[src/rtl/qk_score_scheduler.sv]
`default_nettype none
// ============================================================================
// Module   : qk_score_scheduler
// Purpose  : Sequences Q x K score computation for one attention tile through
//            a single shared dot_product unit. Walks (q_idx, k_idx) in
//            row-major order, issues paired Q/K handshakes under a credit
//            limit, and tags each returned score with its indices and a
//            row-last marker for the softmax stage.
// Ports    : clk, rst (async, active-low)
//            start_i, cfg_num_q_i, cfg_num_k_i    tile control / config
//            busy_o, done_o, err_o                 status
//            dp_q_vld_o/dp_k_vld_o, dp_q_rdy_i/dp_k_rdy_i, q_idx_o, k_idx_o
//                                                  issue path
//            dp_s_vld_i, dp_s_rdy_o, dp_s_i        score return from dot_product
//            s_vld_o, s_rdy_i, s_out_o, s_q_idx_o, s_k_idx_o, s_row_last_o
//                                                  tagged score downstream
// Config   : CAUSAL_MASK_EN - when defined, row q visits k = 0..min(q, num_k-1)
// Revision : 1.0 - initial release
// ============================================================================
module qk_score_scheduler #(
  parameter int MAX_Q   = 64,
  parameter int MAX_K   = 64,
  parameter int IDX_W   = 6,
  parameter int SCORE_W = 8,
  parameter int MAX_OUT = 4
) (
  input  logic               clk,
  input  logic               rst,
  input  logic               start_i,
  input  logic [IDX_W:0]     cfg_num_q_i,
  input  logic [IDX_W:0]     cfg_num_k_i,
  output logic               busy_o,
  output logic               done_o,
  output logic               err_o,
  output logic               dp_q_vld_o,
  output logic               dp_k_vld_o,
  input  logic               dp_q_rdy_i,
  input  logic               dp_k_rdy_i,
  output logic [IDX_W-1:0]   q_idx_o,
  output logic [IDX_W-1:0]   k_idx_o,
  input  logic               dp_s_vld_i,
  output logic               dp_s_rdy_o,
  input  logic [SCORE_W-1:0] dp_s_i,
  output logic               s_vld_o,
  input  logic               s_rdy_i,
  output logic [SCORE_W-1:0] s_out_o,
  output logic [IDX_W-1:0]   s_q_idx_o,
  output logic [IDX_W-1:0]   s_k_idx_o,
  output logic               s_row_last_o
);

  localparam int TAG_W = 2 * IDX_W + 1;
  localparam int PTR_W = (MAX_OUT > 1) ? $clog2(MAX_OUT) : 1;
  localparam int CNT_W = $clog2(MAX_OUT + 1);

  localparam logic [IDX_W:0]   c_max_q    = (IDX_W + 1)'(MAX_Q);
  localparam logic [IDX_W:0]   c_max_k    = (IDX_W + 1)'(MAX_K);
  localparam logic [CNT_W-1:0] c_max_out  = CNT_W'(MAX_OUT);
  localparam logic [PTR_W-1:0] c_ptr_last = PTR_W'(MAX_OUT - 1);

  typedef enum logic [1:0] {
    ST_IDLE  = 2'd0,
    ST_ISSUE = 2'd1,
    ST_DRAIN = 2'd2,
    ST_DONE  = 2'd3
  } state_t;

  state_t             state_q;
  logic [IDX_W:0]     num_q_q, num_k_q;
  logic [IDX_W-1:0]   q_idx_q, k_idx_q;
  logic               busy_q, done_q, err_q, vld_q;

  // Tag FIFO: one entry per issued-but-unreturned pair; its occupancy is the
  // outstanding-credit count.
  logic [TAG_W-1:0]   tag_mem_q [MAX_OUT];
  logic [PTR_W-1:0]   wr_ptr_q, rd_ptr_q;
  logic [CNT_W-1:0]   cnt_q, cnt_d;

  logic               w_issue, w_pop, w_empty, w_drop, err_d;
  logic               w_row_last, w_q_last;
  logic [IDX_W-1:0]   w_k_max, w_k_end;
  logic [IDX_W:0]     w_cfg_q, w_cfg_k;
  logic [TAG_W-1:0]   w_head;

  always_comb begin
    w_issue = vld_q & dp_q_rdy_i & dp_k_rdy_i;
    w_empty = (cnt_q == '0);
    w_pop   = dp_s_vld_i & s_rdy_i & ~w_empty;
    // A score with no tag to match is accepted and discarded.
    w_drop  = dp_s_vld_i & w_empty;
    cnt_d   = cnt_q + CNT_W'(w_issue) - CNT_W'(w_pop);

    // Oversized configurations are clamped to the tile limits.
    w_cfg_q = (cfg_num_q_i > c_max_q) ? c_max_q : cfg_num_q_i;
    w_cfg_k = (cfg_num_k_i > c_max_k) ? c_max_k : cfg_num_k_i;

    w_k_max = IDX_W'(num_k_q - 1'b1);
`ifdef CAUSAL_MASK_EN
    w_k_end = (q_idx_q < w_k_max) ? q_idx_q : w_k_max;
`else
    w_k_end = w_k_max;
`endif
    w_row_last = (k_idx_q == w_k_end);
    w_q_last   = (q_idx_q == IDX_W'(num_q_q - 1'b1));

    // A new start clears the sticky error, unless a stray score lands in
    // that very cycle.
    if (state_q == ST_IDLE && start_i) err_d = w_drop;
    else                               err_d = err_q | w_drop;

    w_head = tag_mem_q[rd_ptr_q];
  end

  always_ff @(posedge clk or negedge rst) begin
    if (!rst) begin
      wr_ptr_q <= '0;
      rd_ptr_q <= '0;
      cnt_q    <= '0;
      for (int i = 0; i < MAX_OUT; i++) tag_mem_q[i] <= '0;
    end else begin
      if (w_issue) begin
        tag_mem_q[wr_ptr_q] <= {q_idx_q, k_idx_q, w_row_last};
        wr_ptr_q            <= (wr_ptr_q == c_ptr_last) ? '0 : wr_ptr_q + 1'b1;
      end
      if (w_pop) rd_ptr_q <= (rd_ptr_q == c_ptr_last) ? '0 : rd_ptr_q + 1'b1;
      cnt_q <= cnt_d;
    end
  end

  always_ff @(posedge clk or negedge rst) begin
    if (!rst) begin
      state_q <= ST_IDLE;
      num_q_q <= '0;
      num_k_q <= '0;
      q_idx_q <= '0;
      k_idx_q <= '0;
      busy_q  <= 1'b0;
      done_q  <= 1'b0;
      err_q   <= 1'b0;
      vld_q   <= 1'b0;
    end else begin
      done_q <= 1'b0;
      err_q  <= err_d;
      case (state_q)
        ST_IDLE: begin
          if (start_i) begin
            num_q_q <= w_cfg_q;
            num_k_q <= w_cfg_k;
            q_idx_q <= '0;
            k_idx_q <= '0;
            busy_q  <= 1'b1;
            if (w_cfg_q == '0 || w_cfg_k == '0) begin
              state_q <= ST_DONE;
            end else begin
              state_q <= ST_ISSUE;
              vld_q   <= 1'b1;
            end
          end
        end
        ST_ISSUE: begin
          // Valid follows the post-update credit count, so a pop at the
          // credit limit re-opens issue one cycle later.
          vld_q <= (cnt_d < c_max_out);
          if (w_issue) begin
            if (w_row_last) begin
              k_idx_q <= '0;
              if (w_q_last) begin
                state_q <= ST_DRAIN;
                vld_q   <= 1'b0;
              end else begin
                q_idx_q <= q_idx_q + 1'b1;
              end
            end else begin
              k_idx_q <= k_idx_q + 1'b1;
            end
          end
        end
        ST_DRAIN: begin
          if (cnt_q == '0) state_q <= ST_DONE;
        end
        ST_DONE: begin
          done_q  <= 1'b1;
          busy_q  <= 1'b0;
          state_q <= ST_IDLE;
        end
        default: state_q <= ST_IDLE;
      endcase
    end
  end

  assign busy_o     = busy_q;
  assign done_o     = done_q;
  assign err_o      = err_q;
  assign dp_q_vld_o = vld_q;
  assign dp_k_vld_o = vld_q;
  assign q_idx_o    = q_idx_q;
  assign k_idx_o    = k_idx_q;

  // Return path: zero-latency pass-through with tags from the FIFO head.
  assign s_vld_o      = dp_s_vld_i & ~w_empty;
  assign dp_s_rdy_o   = w_empty ? dp_s_vld_i : s_rdy_i;
  assign s_out_o      = dp_s_i;
  assign s_q_idx_o    = w_empty ? '0 : w_head[TAG_W-1 -: IDX_W];
  assign s_k_idx_o    = w_empty ? '0 : w_head[IDX_W:1];
  assign s_row_last_o = w_empty ? 1'b0 : w_head[0];

endmodule
`default_nettype wire

[config.mk]
export PLATFORM = ihp-sg13g2
export DESIGN_NAME = qk_score_scheduler
export DESIGN_NICKNAME = d
export VERILOG_FILES = /design/src/rtl/qk_score_scheduler.sv
export SDC_FILE = /design/constraint.sdc
export NUM_CORES = 1
export LEC_CHECK = 0
export ABC_CLOCK_PERIOD_IN_PS = 3200
export BUFFER_PORTS_ARGS = -buffer_cell sg13g2_buf_1
export CORE_MARGIN = 22
export CORE_UTILIZATION = 57
export CTS_CLUSTER_DIAMETER = 80
export DETAILED_ROUTE_END_ITERATION = 8
export PLACE_DENSITY = 0.86
export SLEW_MARGIN = 10
export SYNTH_ARGS = -nofsm -noshare
export SYNTH_HDL_FRONTEND = slang
export SYNTH_SLANG_ARGS = --single-unit
export TNS_END_PERCENT = 30
[constraint.sdc]
create_clock -name clk -period 3.2 [get_ports clk]
set_input_delay 0.64 -clock clk [delete_from_list [all_inputs] [get_ports clk]]
set_output_delay 0.64 -clock clk [all_outputs]
set_load 0.01 [all_outputs]
==> flow_summary.ini, run 1 <==
[final_layout]
final.fill_count = 682
synthToLayoutAreaGrowth_pct = 8.21
insertedDiodeCount = 0
fin_nets = 510
share_of_post_route_cells_with_drive_strength_above_1_pct = 4.32
final_core_util_pct = 64.1

[grt]
grt_overflow_total = 0
grt_start_max_net_pins = 17
first_global_vias = 3358
first_pass_grt_wire_length_um = 22000
global_router_s_overall_resource_usage_pct = 7.21
antenna_found_initial = 0

[clock_tree]
tritoncts = built
clockBufferDepth = 2
number_of_hold_buffers_added_after_cts = 0
clock_sink_count = 89
cts-buffers-inserted = 17
cts_max_level = 4
cts_resized = 0
post-cts-setup-buffers = 0
insertion_delay_ns = 0.34
clock-root-buffer = sg13g2_buf_4
path_clk_slew_ns = 0.03

[route]
postRouteWirelength_um = 13900
drcViolationCount = 0
routed-wl-metal4_um = 400
route.metal3.wl_um = 6050
detail_route.iter0.violations = 205
num_vias = 3211
dr.pass1.iters = 4
avgViaCountPerCell = 6.61
antenna_left = 0
detail_route.wl_per_cell_um = 28.6
routedLengthmetal2_um = 7420

[sta]
drv_fanout = 1
hold_violation_count_in_the_final_report = 0
timing.max_slew.rel_slack_pct = 80.1
finalWorstPathRequiredPeriod_ns = 2.12
timing.final.setup_violations = 0
measured_slew_at_the_worst_slew_check_pin_ns = 0.499
layout_worst_path_cycle_share_pct = 66.1
skew_ns = 0.00560
rsz0062_at_grt = no
fmaxAchievable_mhz = 472
finalMaxSlewViolations = 0
setup_total_negative_slack_ns = 0

[floorplanning]
tap_cells = 0
fp.dieArea_sq_um = 27400
initial_utilization_pct = 59.3
placement_rows = 31
core_area_sq_um = 14200
boundaryPins = 69
dieHeight_um = 165
die_span_in_x_um = 165

[setup_path]
rr_endpoint = q_idx_o[0]
maximum_fanout_along_the_worst_path = 8
worstSetupPathType = reg -> out
sort_of_element_at_the_start_of_the_critical_path = register
worst_ep_required_time_ns = 2.56
cp_data_arrival_time_ns = 1.48
ff2ff_path_depth = 8
crit_path_end_kind = primary output
r2r_setup_slack_ns = 1.58
worstReg2RegStart = k_idx_o[0]
crit_path_start = cnt_q[1]

[logic_synthesis]
syn_inst = 416
ys_types = 30
yosys.area.top_type_share_pct = 51.9
synth_top_cell_by_area = sg13g2_dfrbpq_1
postSynthNetCount = 445
ys.warnings.count = 1
syn_area_per_cell_sq_um = 20.2
portion_of_the_post_synthesis_area_used_by_sequential_elements_pct = 51.9
synth.ff_latch_count = 89
synth_area_leaders = sg13g2_dfrbpq_1 52%, sg13g2_mux2_1 14%, sg13g2_mux4_1 5.9%, sg13g2_nor2b_1 4.1%, sg13g2_o21ai_1 2.7%
post_synthesis_instance_area_sq_um = 8400

[min_path]
hold_class = reg -> reg
worst_hold_path.num_cells = 2
worstHoldStart = tag_mem_q[7]
hold-path-endpoint = tag_mem_q[7]

[outcome]
violations = max-fanout violations
outcome = complete, but fails checks

[place]
io_buffer_count = 52
dp_hpwl_um = 11000
finalWeightedCongestion = 0.519

[power_and_ir_drop]
cellLeakagePower_nw = 371
power.ir.vdd_worst_uv = 5720
p_per_area_nw_per_um2 = 471

[run]
timing.max_cap.violations = 0
[synth_stat cells (all sizes together)]
master / count
or3: 1
a221oi: 3
mux4: 13
inv: 10
nor2: 14
buf: 46
nor3: 13
nor4: 11
and2: 9
nand2: 18
nand2b: 7
dfrbpq: 89
mux2: 63
a21oi: 8
xor2: 3
or2: 3
o21ai: 25
nand3: 7
and3: 4
a22oi: 8
a21o: 7
and4: 1
nand3b: 3
nor2b: 38
xnor2: 12
[kinds of logic (layout without fill, tap and decap cells)]
group,after synthesis,count (layout),synth area share (%)
simple gates,129,129,14.3
flops,89,89,51.9
compound gates,51,51,6.17
buf+inv,56,126,5.51
xor+xnor,15,15,2.59
mux,76,76,19.5
[per-layer routing]
metal,track usage (%),vias up,part of all wire [%]
Metal1,-,1669,-
Metal4,0,2,2.9
Metal3,11.3,78,44
Metal2,18.4,1462,53
Metal5,0,-,0.17
[worst max-delay path by stage]
stage / endpoint / slack [ns] / cells past startpoint
floorplan: tag_mem_q[35] / 1.56 / 6
global placement: tag_mem_q[20] / 1.18 / 5
detailed placement: tag_mem_q[14] / 1.13 / 5
CTS: s_q_idx_o[0] / 1.04 / 5
global route: s_q_idx_o[3] / 0.94 / 5
finish: s_row_last_o / 1.08 / 5
[flip-flops by register name (all words and copies together), names as in the netlist]
register	count
q_idx_o	6
busy_o	1
num_q_q	6
tag_mem_q	52
state_q	2
cnt_q	3
dp_k_vld_o	1
done_o	1
err_o	1
k_idx_o	6
rd_ptr_q	2
num_k_q	6
wr_ptr_q	2
[through the flow]
| stage | total power (W) | hold slack (ns) | cell area, sq um | instances | setup WS (ns) |
|---|---|---|---|---|---|
| floorplan | 0.00332 | 0.262 | 8400 | 416 | 1.56 |
| global placement | 0.00359 | 0.276 | 8660 | 462 | 1.18 |
| detailed placement | 0.00365 | 0.278 | 8660 | 462 | 1.13 |
| CTS | 0.00431 | 0.288 | 9090 | 486 | 1.04 |
| global route | 0.00450 | 0.298 | 9090 | 486 | 0.937 |
| finish | 0.00428 | 0.286 | 9090 | 486 | 1.08 |
[worst max-delay path, stage by stage, from the launching register on]
cell	delay [ns]
sg13g2_dfrbpq_1	0.21
sg13g2_nor3_1	0.32
sg13g2_buf_1	0.24
sg13g2_buf_1	0.20
sg13g2_nor2b_1	0.07
sg13g2_buf_1	0.09
[final cells by class]
type	instances	area (sq um)	area share, %
Clock inverter	7	38.1	0.419
Clock buffer	17	392	4.31
Timing Repair Buffer	92	668	7.35
Inverter	10	54.4	0.599
Multi-Input combinational cell	271	3580	39.4
Sequential cell	89	4360	48.0
[power by group]
group          total [W]  switching, W  internal, W
sequential       0.00227      0.000220      0.00205
combinational    0.00135      0.000623     0.000729
clock           0.000656      0.000273     0.000383
[layout by cell type (no fill, tap or decap)]
cell and n:
sg13g2_nor2b_1 38, sg13g2_a221oi_1 3, sg13g2_mux4_1 13, sg13g2_nand2b_1 7, sg13g2_and2_1 9, sg13g2_dfrbpq_1 89, sg13g2_a21o_1 7, sg13g2_nand2_1 17
sg13g2_o21ai_1 25, sg13g2_nor2_1 14, sg13g2_mux2_1 63, sg13g2_a22oi_1 8, sg13g2_nand3b_1 3, sg13g2_a21oi_1 8, sg13g2_buf_4 1, sg13g2_xor2_1 3
sg13g2_nor4_2 3, sg13g2_nand2_2 1, sg13g2_buf_8 16, sg13g2_xnor2_1 12, sg13g2_nor4_1 8, sg13g2_and3_1 4, sg13g2_or3_1 1, sg13g2_buf_1 92
sg13g2_or2_1 3, sg13g2_nor3_1 13, sg13g2_inv_1 17, sg13g2_nand3_1 7, sg13g2_and4_1 1
Power figures use the tool's default switching activity.
==> run 2, diff against run 1 <==
Settings changed: ABC_AREA set to 1, ABC_CLOCK_PERIOD_IN_PS 3200 to 2130.
Clock period 3.2 ns to 2.13 ns, I/O delays scaled along.
==> flow_summary.ini, run 2 <==
[sta]
finalWorstPathRequiredPeriod_ns = 1.94
timing.max_slew.rel_slack_pct = 87.9
timing.final.setup_violations = 0
measured_slew_at_the_worst_slew_check_pin_ns = 0.303
layout_worst_path_cycle_share_pct = 90.9
drv_fanout = 1
skew_ns = 0.00679
setup_total_negative_slack_ns = 0
finalMaxSlewViolations = 0
fmaxAchievable_mhz = 516
hold_violation_count_in_the_final_report = 0
worst_hold_slack_ns = 0.269
rsz0062_at_grt = no

[power_and_ir_drop]
power.share.combinational_pct = 31.0
internal_pwr_total_w = 0.00446
swShare_pct = 30.1
power.ir.vdd_worst_uv = 7230
p_per_area_nw_per_um2 = 686
cellLeakagePower_nw = 385
net-switching-power_w = 0.00192
seq_power_share_pct = 53.5
clock_power_share_pct = 15.5

[clock_tree]
path_clk_slew_ns = 0.03
cts_max_level = 4
cts-buffers-inserted = 17
clockBufferDepth = 2
cts_resized = 0
number_of_hold_buffers_added_after_cts = 0
clock-root-buffer = sg13g2_buf_4
tritoncts = built
insertion_delay_ns = 0.33
clock_sink_count = 89
post-cts-setup-buffers = 0

[logic_synthesis]
synth_top_cell_by_area = sg13g2_dfrbpq_1
syn_inst = 566
syn_area_per_cell_sq_um = 14.9
yosys_most_used_dff = sg13g2_dfrbpq_1
synth.most_common_cell = sg13g2_o21ai_1
portion_of_the_post_synthesis_area_used_by_sequential_elements_pct = 51.7
post_synthesis_instance_area_sq_um = 8440
synth.ff_latch_count = 89
postSynthNetCount = 595
synthTopCellsByCount = 91 x sg13g2_o21ai_1, 89 x sg13g2_dfrbpq_1, 83 x sg13g2_nand2_1, 59 x sg13g2_inv_1, 37 x sg13g2_a21oi_1
yosys.area.top_type_share_pct = 51.7
ys.warnings.count = 1
synth_area_leaders = sg13g2_dfrbpq_1 52%, sg13g2_o21ai_1 9.8%, sg13g2_nand2_1 7.1%, sg13g2_a21oi_1 4.0%, sg13g2_inv_1 3.8%
ys_types = 27

[grt]
grt_overflow_total = 0
first_pass_grt_wire_length_um = 24900
metal2_track_demand_over_resource_in_global_routing_pct = 19.9
antenna_found_initial = 0
busiest_layer = Metal2
grt_util_metal3_pct = 11.7
first_global_vias = 3934
grt_util_metal4_pct = 0.114
global_router_s_overall_resource_usage_pct = 7.67
grt_start_max_net_pins = 17

[setup_path]
crit_path_end_kind = primary output
worstSetupPathType = reg -> out
worst_ep_required_time_ns = 1.70
cp_data_arrival_time_ns = 1.51
sort_of_element_at_the_start_of_the_critical_path = register
maximum_fanout_along_the_worst_path = 8

[place]
dp_cells = 633
io_buffer_count = 52
dp_hpwl_um = 12100
finalWeightedCongestion = 0.543
placed_inst_area_sq_um = 8880

[route]
postRouteWirelength_um = 15400
detail_route.iter0.violations = 254
dr.pass1.iters = 4
antenna_left = 0
avgViaCountPerCell = 6.11
detail_route.wl_per_cell_um = 23.4
drcViolationCount = 0
num_vias = 4012

[floorplanning]
core_area_sq_um = 14700
placement_rows = 32
boundaryPins = 69
fp.dieArea_sq_um = 27400
tap_cells = 0
dieHeight_um = 166
initial_utilization_pct = 57.4
die_span_in_x_um = 166

[min_path]
hold_class = in -> reg

[final_layout]
mostFrequentLayoutCell = sg13g2_buf_1
fin_nets = 681
layout_common_cells = 103 x sg13g2_buf_1, 91 x sg13g2_o21ai_1, 89 x sg13g2_dfrbpq_1
insertedDiodeCount = 0
synthToLayoutAreaGrowth_pct = 10.3
design_area_sq_um = 9310
final-seq-area_sq_um = 4360
largest_register = tag_mem_q
final_core_util_pct = 63.4
final.fill_count = 755
largest_register_ffs = 52
share_of_post_route_cells_with_drive_strength_above_1_pct = 8.68
finalNonFillerCells = 657
combined_area_of_the_multi_input_logic_cells_sq_um = 3410

[run]
timing.max_cap.violations = 0

[outcome]
violations = max-fanout violations
outcome = complete, but fails checks
-- run 2: cell types whose count changed after synthesis, sizes merged, moves of 13 or more --
| cell | delta |
|---|---|
| nor2 | +16 |
| o21ai | +66 |
| mux4 | -13 |
| inv | +54 |
| nand3 | +27 |
| nand2b | +23 |
| mux2 | -63 |
| nand2 | +89 |
| nor2b | -30 |
| a21oi | +30 |
-- run 2: cells by family after synthesis --
family	synth area share [%]
and+or+nand+nor	23.2
DFF	51.7
buffers and inverters	7.87
AOI/OAI and AO/OA	14.3
xor gates and xnor gates	2.92
-- run 2: layout make-up --
cell class | count | share of cell area (%)
sequential | 89 | 46.8
inverter | 64 | 3.84
multi-input combinational | 377 | 36.7
clock buffer | 17 | 4.21
clock inverter | 7 | 0.409
timing repair buffer | 103 | 8.03
-- run 2: worst paths after layout --
kind	from	endpoint	slack [ns]	cells after the start
min	cfg_num_k_i[5]	num_k_q[5]	0.27	3
max reg2reg	dp_k_vld_o	q_idx_o[0]	0.66	9
max in group asynchronous	rst	tag_mem_q[33]	1.15	3
min reg2reg	tag_mem_q[41]	tag_mem_q[41]	0.29	2
min in group asynchronous	rst	state_q[0]	0.42	1
max	rd_ptr_q[0]	s_q_idx_o[1]	0.19	7
-- run 2: power groups by stage --
| stage | Clock [W] | Combinational (W) | Sequential, W |
|---|---|---|---|
| after floorplan | 0 | 0.00143 | 0.00336 |
| after global placement | 0 | 0.00187 | 0.00341 |
| after detailed placement | 0 | 0.00197 | 0.00344 |
| after CTS | 0.00101 | 0.00199 | 0.00342 |
| after global routing | 0.00107 | 0.00224 | 0.00346 |
| final | 0.000987 | 0.00198 | 0.00342 |
-- run 2: metal layers --
metal   vias to the layer above  routed length [um]
Metal1                     2073                   -
Metal2                     1800                8170
Metal3                      139                6490
Metal4                        0                 708
Metal5                        -                   0
-- run 2: worst max-delay path, stage by stage (launching register included) --
cell and delay [ns]:
sg13g2_dfrbpq_1 0.28, sg13g2_inv_1 0.16, sg13g2_buf_1 0.17, sg13g2_buf_1 0.17, sg13g2_a21oi_1 0.12, sg13g2_o21ai_1 0.08, sg13g2_a21oi_1 0.08, sg13g2_buf_1 0.11
-- run 2: metrics by stage --
| step | worst slack, ns | total power, W |
|---|---|---|
| final | 0.194 | 0.00639 |
| after global placement | 0.500 | 0.00529 |
| after CTS | 0.186 | 0.00641 |
| after detailed placement | 0.423 | 0.00541 |
| after floorplan | 0.863 | 0.00479 |
| after global routing | 0.0610 | 0.00677 |
==> run 3, diff against run 2 <==
--- a/constraint.sdc
+++ b/constraint.sdc
@@ -3,2 +3,2 @@
 set_output_delay 0.426 -clock clk [all_outputs]
-set_load 0.01 [all_outputs]
+set_load 0.1 [all_outputs]
==> flow_summary.ini, run 3 (synthesis results as in run 2) <==
[route]
num_vias = 4001
dr.pass1.iters = 4
drcViolationCount = 0
detail_route.iter0.violations = 233
avgViaCountPerCell = 6.07
postRouteWirelength_um = 15400
antenna_left = 0
detail_route.wl_per_cell_um = 23.3

[floorplanning]
core_area_sq_um = 14700
die_span_in_x_um = 166
tap_cells = 0
dieHeight_um = 166
fp.dieArea_sq_um = 27400
initial_utilization_pct = 57.4
boundaryPins = 69
placement_rows = 32

[place]
dp_cells = 635
io_buffer_count = 52
dp_hpwl_um = 12300
finalWeightedCongestion = 0.541
placed_inst_area_sq_um = 8980

[power_and_ir_drop]
p_per_area_nw_per_um2 = 803
power.ir.vdd_worst_uv = 6270
power.total_w = 0.00755
cellLeakagePower_nw = 386

[clock_tree]
tritoncts = built
post-cts-setup-buffers = 0
cts_max_level = 4
clockBufferDepth = 2
insertion_delay_ns = 0.34
clock_sink_count = 89
cts-buffers-inserted = 17
cts_resized = 0
number_of_hold_buffers_added_after_cts = 0
clock-root-buffer = sg13g2_buf_4
path_clk_slew_ns = 0.04

[sta]
fmaxAchievable_mhz = 508
finalMaxSlewViolations = 0
skew_ns = 0.00360
rsz0062_at_grt = no
setup_total_negative_slack_ns = 0
timing.final.setup_violations = 0
finalWorstPathRequiredPeriod_ns = 1.97
timing.max_slew.rel_slack_pct = 82.7
hold_violation_count_in_the_final_report = 0
measured_slew_at_the_worst_slew_check_pin_ns = 0.433
drv_fanout = 1
layout_worst_path_cycle_share_pct = 92.4

[min_path]
hold_class = in -> reg

[final_layout]
largest_register_ffs = 52
finalNonFillerCells = 659
fin_nets = 683
design_area_sq_um = 9410
insertedDiodeCount = 0
layout_common_cells = 92 x sg13g2_buf_1, 91 x sg13g2_o21ai_1, 89 x sg13g2_dfrbpq_1
largest_register = tag_mem_q
share_of_post_route_cells_with_drive_strength_above_1_pct = 10.6
mostFrequentLayoutCell = sg13g2_buf_1
synthToLayoutAreaGrowth_pct = 11.5

[setup_path]
maximum_fanout_along_the_worst_path = 8
crit_path_end_kind = primary output
worstSetupPathType = reg -> out
sort_of_element_at_the_start_of_the_critical_path = register
worst_ep_required_time_ns = 1.70
cp_data_arrival_time_ns = 1.54
critPathSlowestCell = sg13g2_dfrbpq_1
cpPeakStageDelay_ns = 0.27
cell_breakdown_of_the_critical_path = inv_1 > buf_1 > buf_1 > a21oi_1 > o21ai_1 > a21oi_1 > buf_2

[grt]
global_router_s_overall_resource_usage_pct = 7.69
grt_start_max_net_pins = 17
first_pass_grt_wire_length_um = 24700
antenna_found_initial = 0
first_global_vias = 3919
grt_overflow_total = 0

[run]
timing.max_cap.violations = 0

[outcome]
violations = max-fanout violations
outcome = complete, but fails checks
## run 3: report_power, final
group	internal (W)	switching, W
Clock	0.000576	0.000414
Combinational	0.000888	0.00226
Sequential	0.00313	0.000280
Total	0.00459	0.00296
## run 3: stage by stage
step / setup slack [ns] / util [%] / hold WS, ns
global route: 0.0171 / 64.0 / 0.245
floorplan: 0.480 / - / 0.266
finish: 0.163 / 64.0 / 0.265
detailed placement: 0.425 / 61.1 / 0.280
CTS: 0.149 / 64.0 / 0.251
global placement: 0.504 / 61.1 / 0.276
## run 3: layout make-up
type	count	area (sq um)
Timing Repair Buffer	105	846
Fill cell	715	5280
Multi-Input combinational cell	377	3410
Clock inverter	7	38.1
Inverter	64	357
Sequential cell	89	4360
Clock buffer	17	392
## run 3: final timing paths
| kind | start | end | slack [ns] | cells past startpoint |
|---|---|---|---|---|
| setup / recovery | rd_ptr_q[0] | s_k_idx_o[2] | 0.16 | 7 |
| hold / removal | cfg_num_q_i[0] | num_q_q[0] | 0.26 | 3 |
| setup reg to reg | dp_k_vld_o | q_idx_o[0] | 0.65 | 9 |
| hold reg to reg | tag_mem_q[40] | tag_mem_q[40] | 0.29 | 2 |
| max in group asynchronous | rst | tag_mem_q[12] | 1.27 | 3 |
| min in group asynchronous | rst | cnt_q[1] | 0.53 | 2 |
## run 3: critical path: cells and delay by family (launching register included)
family / cells / cell delay (ns)
buffers and inverters: 4 / 0.69
AOI/OAI and AO/OA: 3 / 0.25
DFF: 1 / 0.27
## run 3: metal layers
layer   up-vias  GRT usage (%)  routed length (um)
Metal5        -              0                  12
Metal4        2          0.180                 668
Metal3      130           11.7                6570
Metal2     1791           19.9                8120
Metal1     2078              -                   -
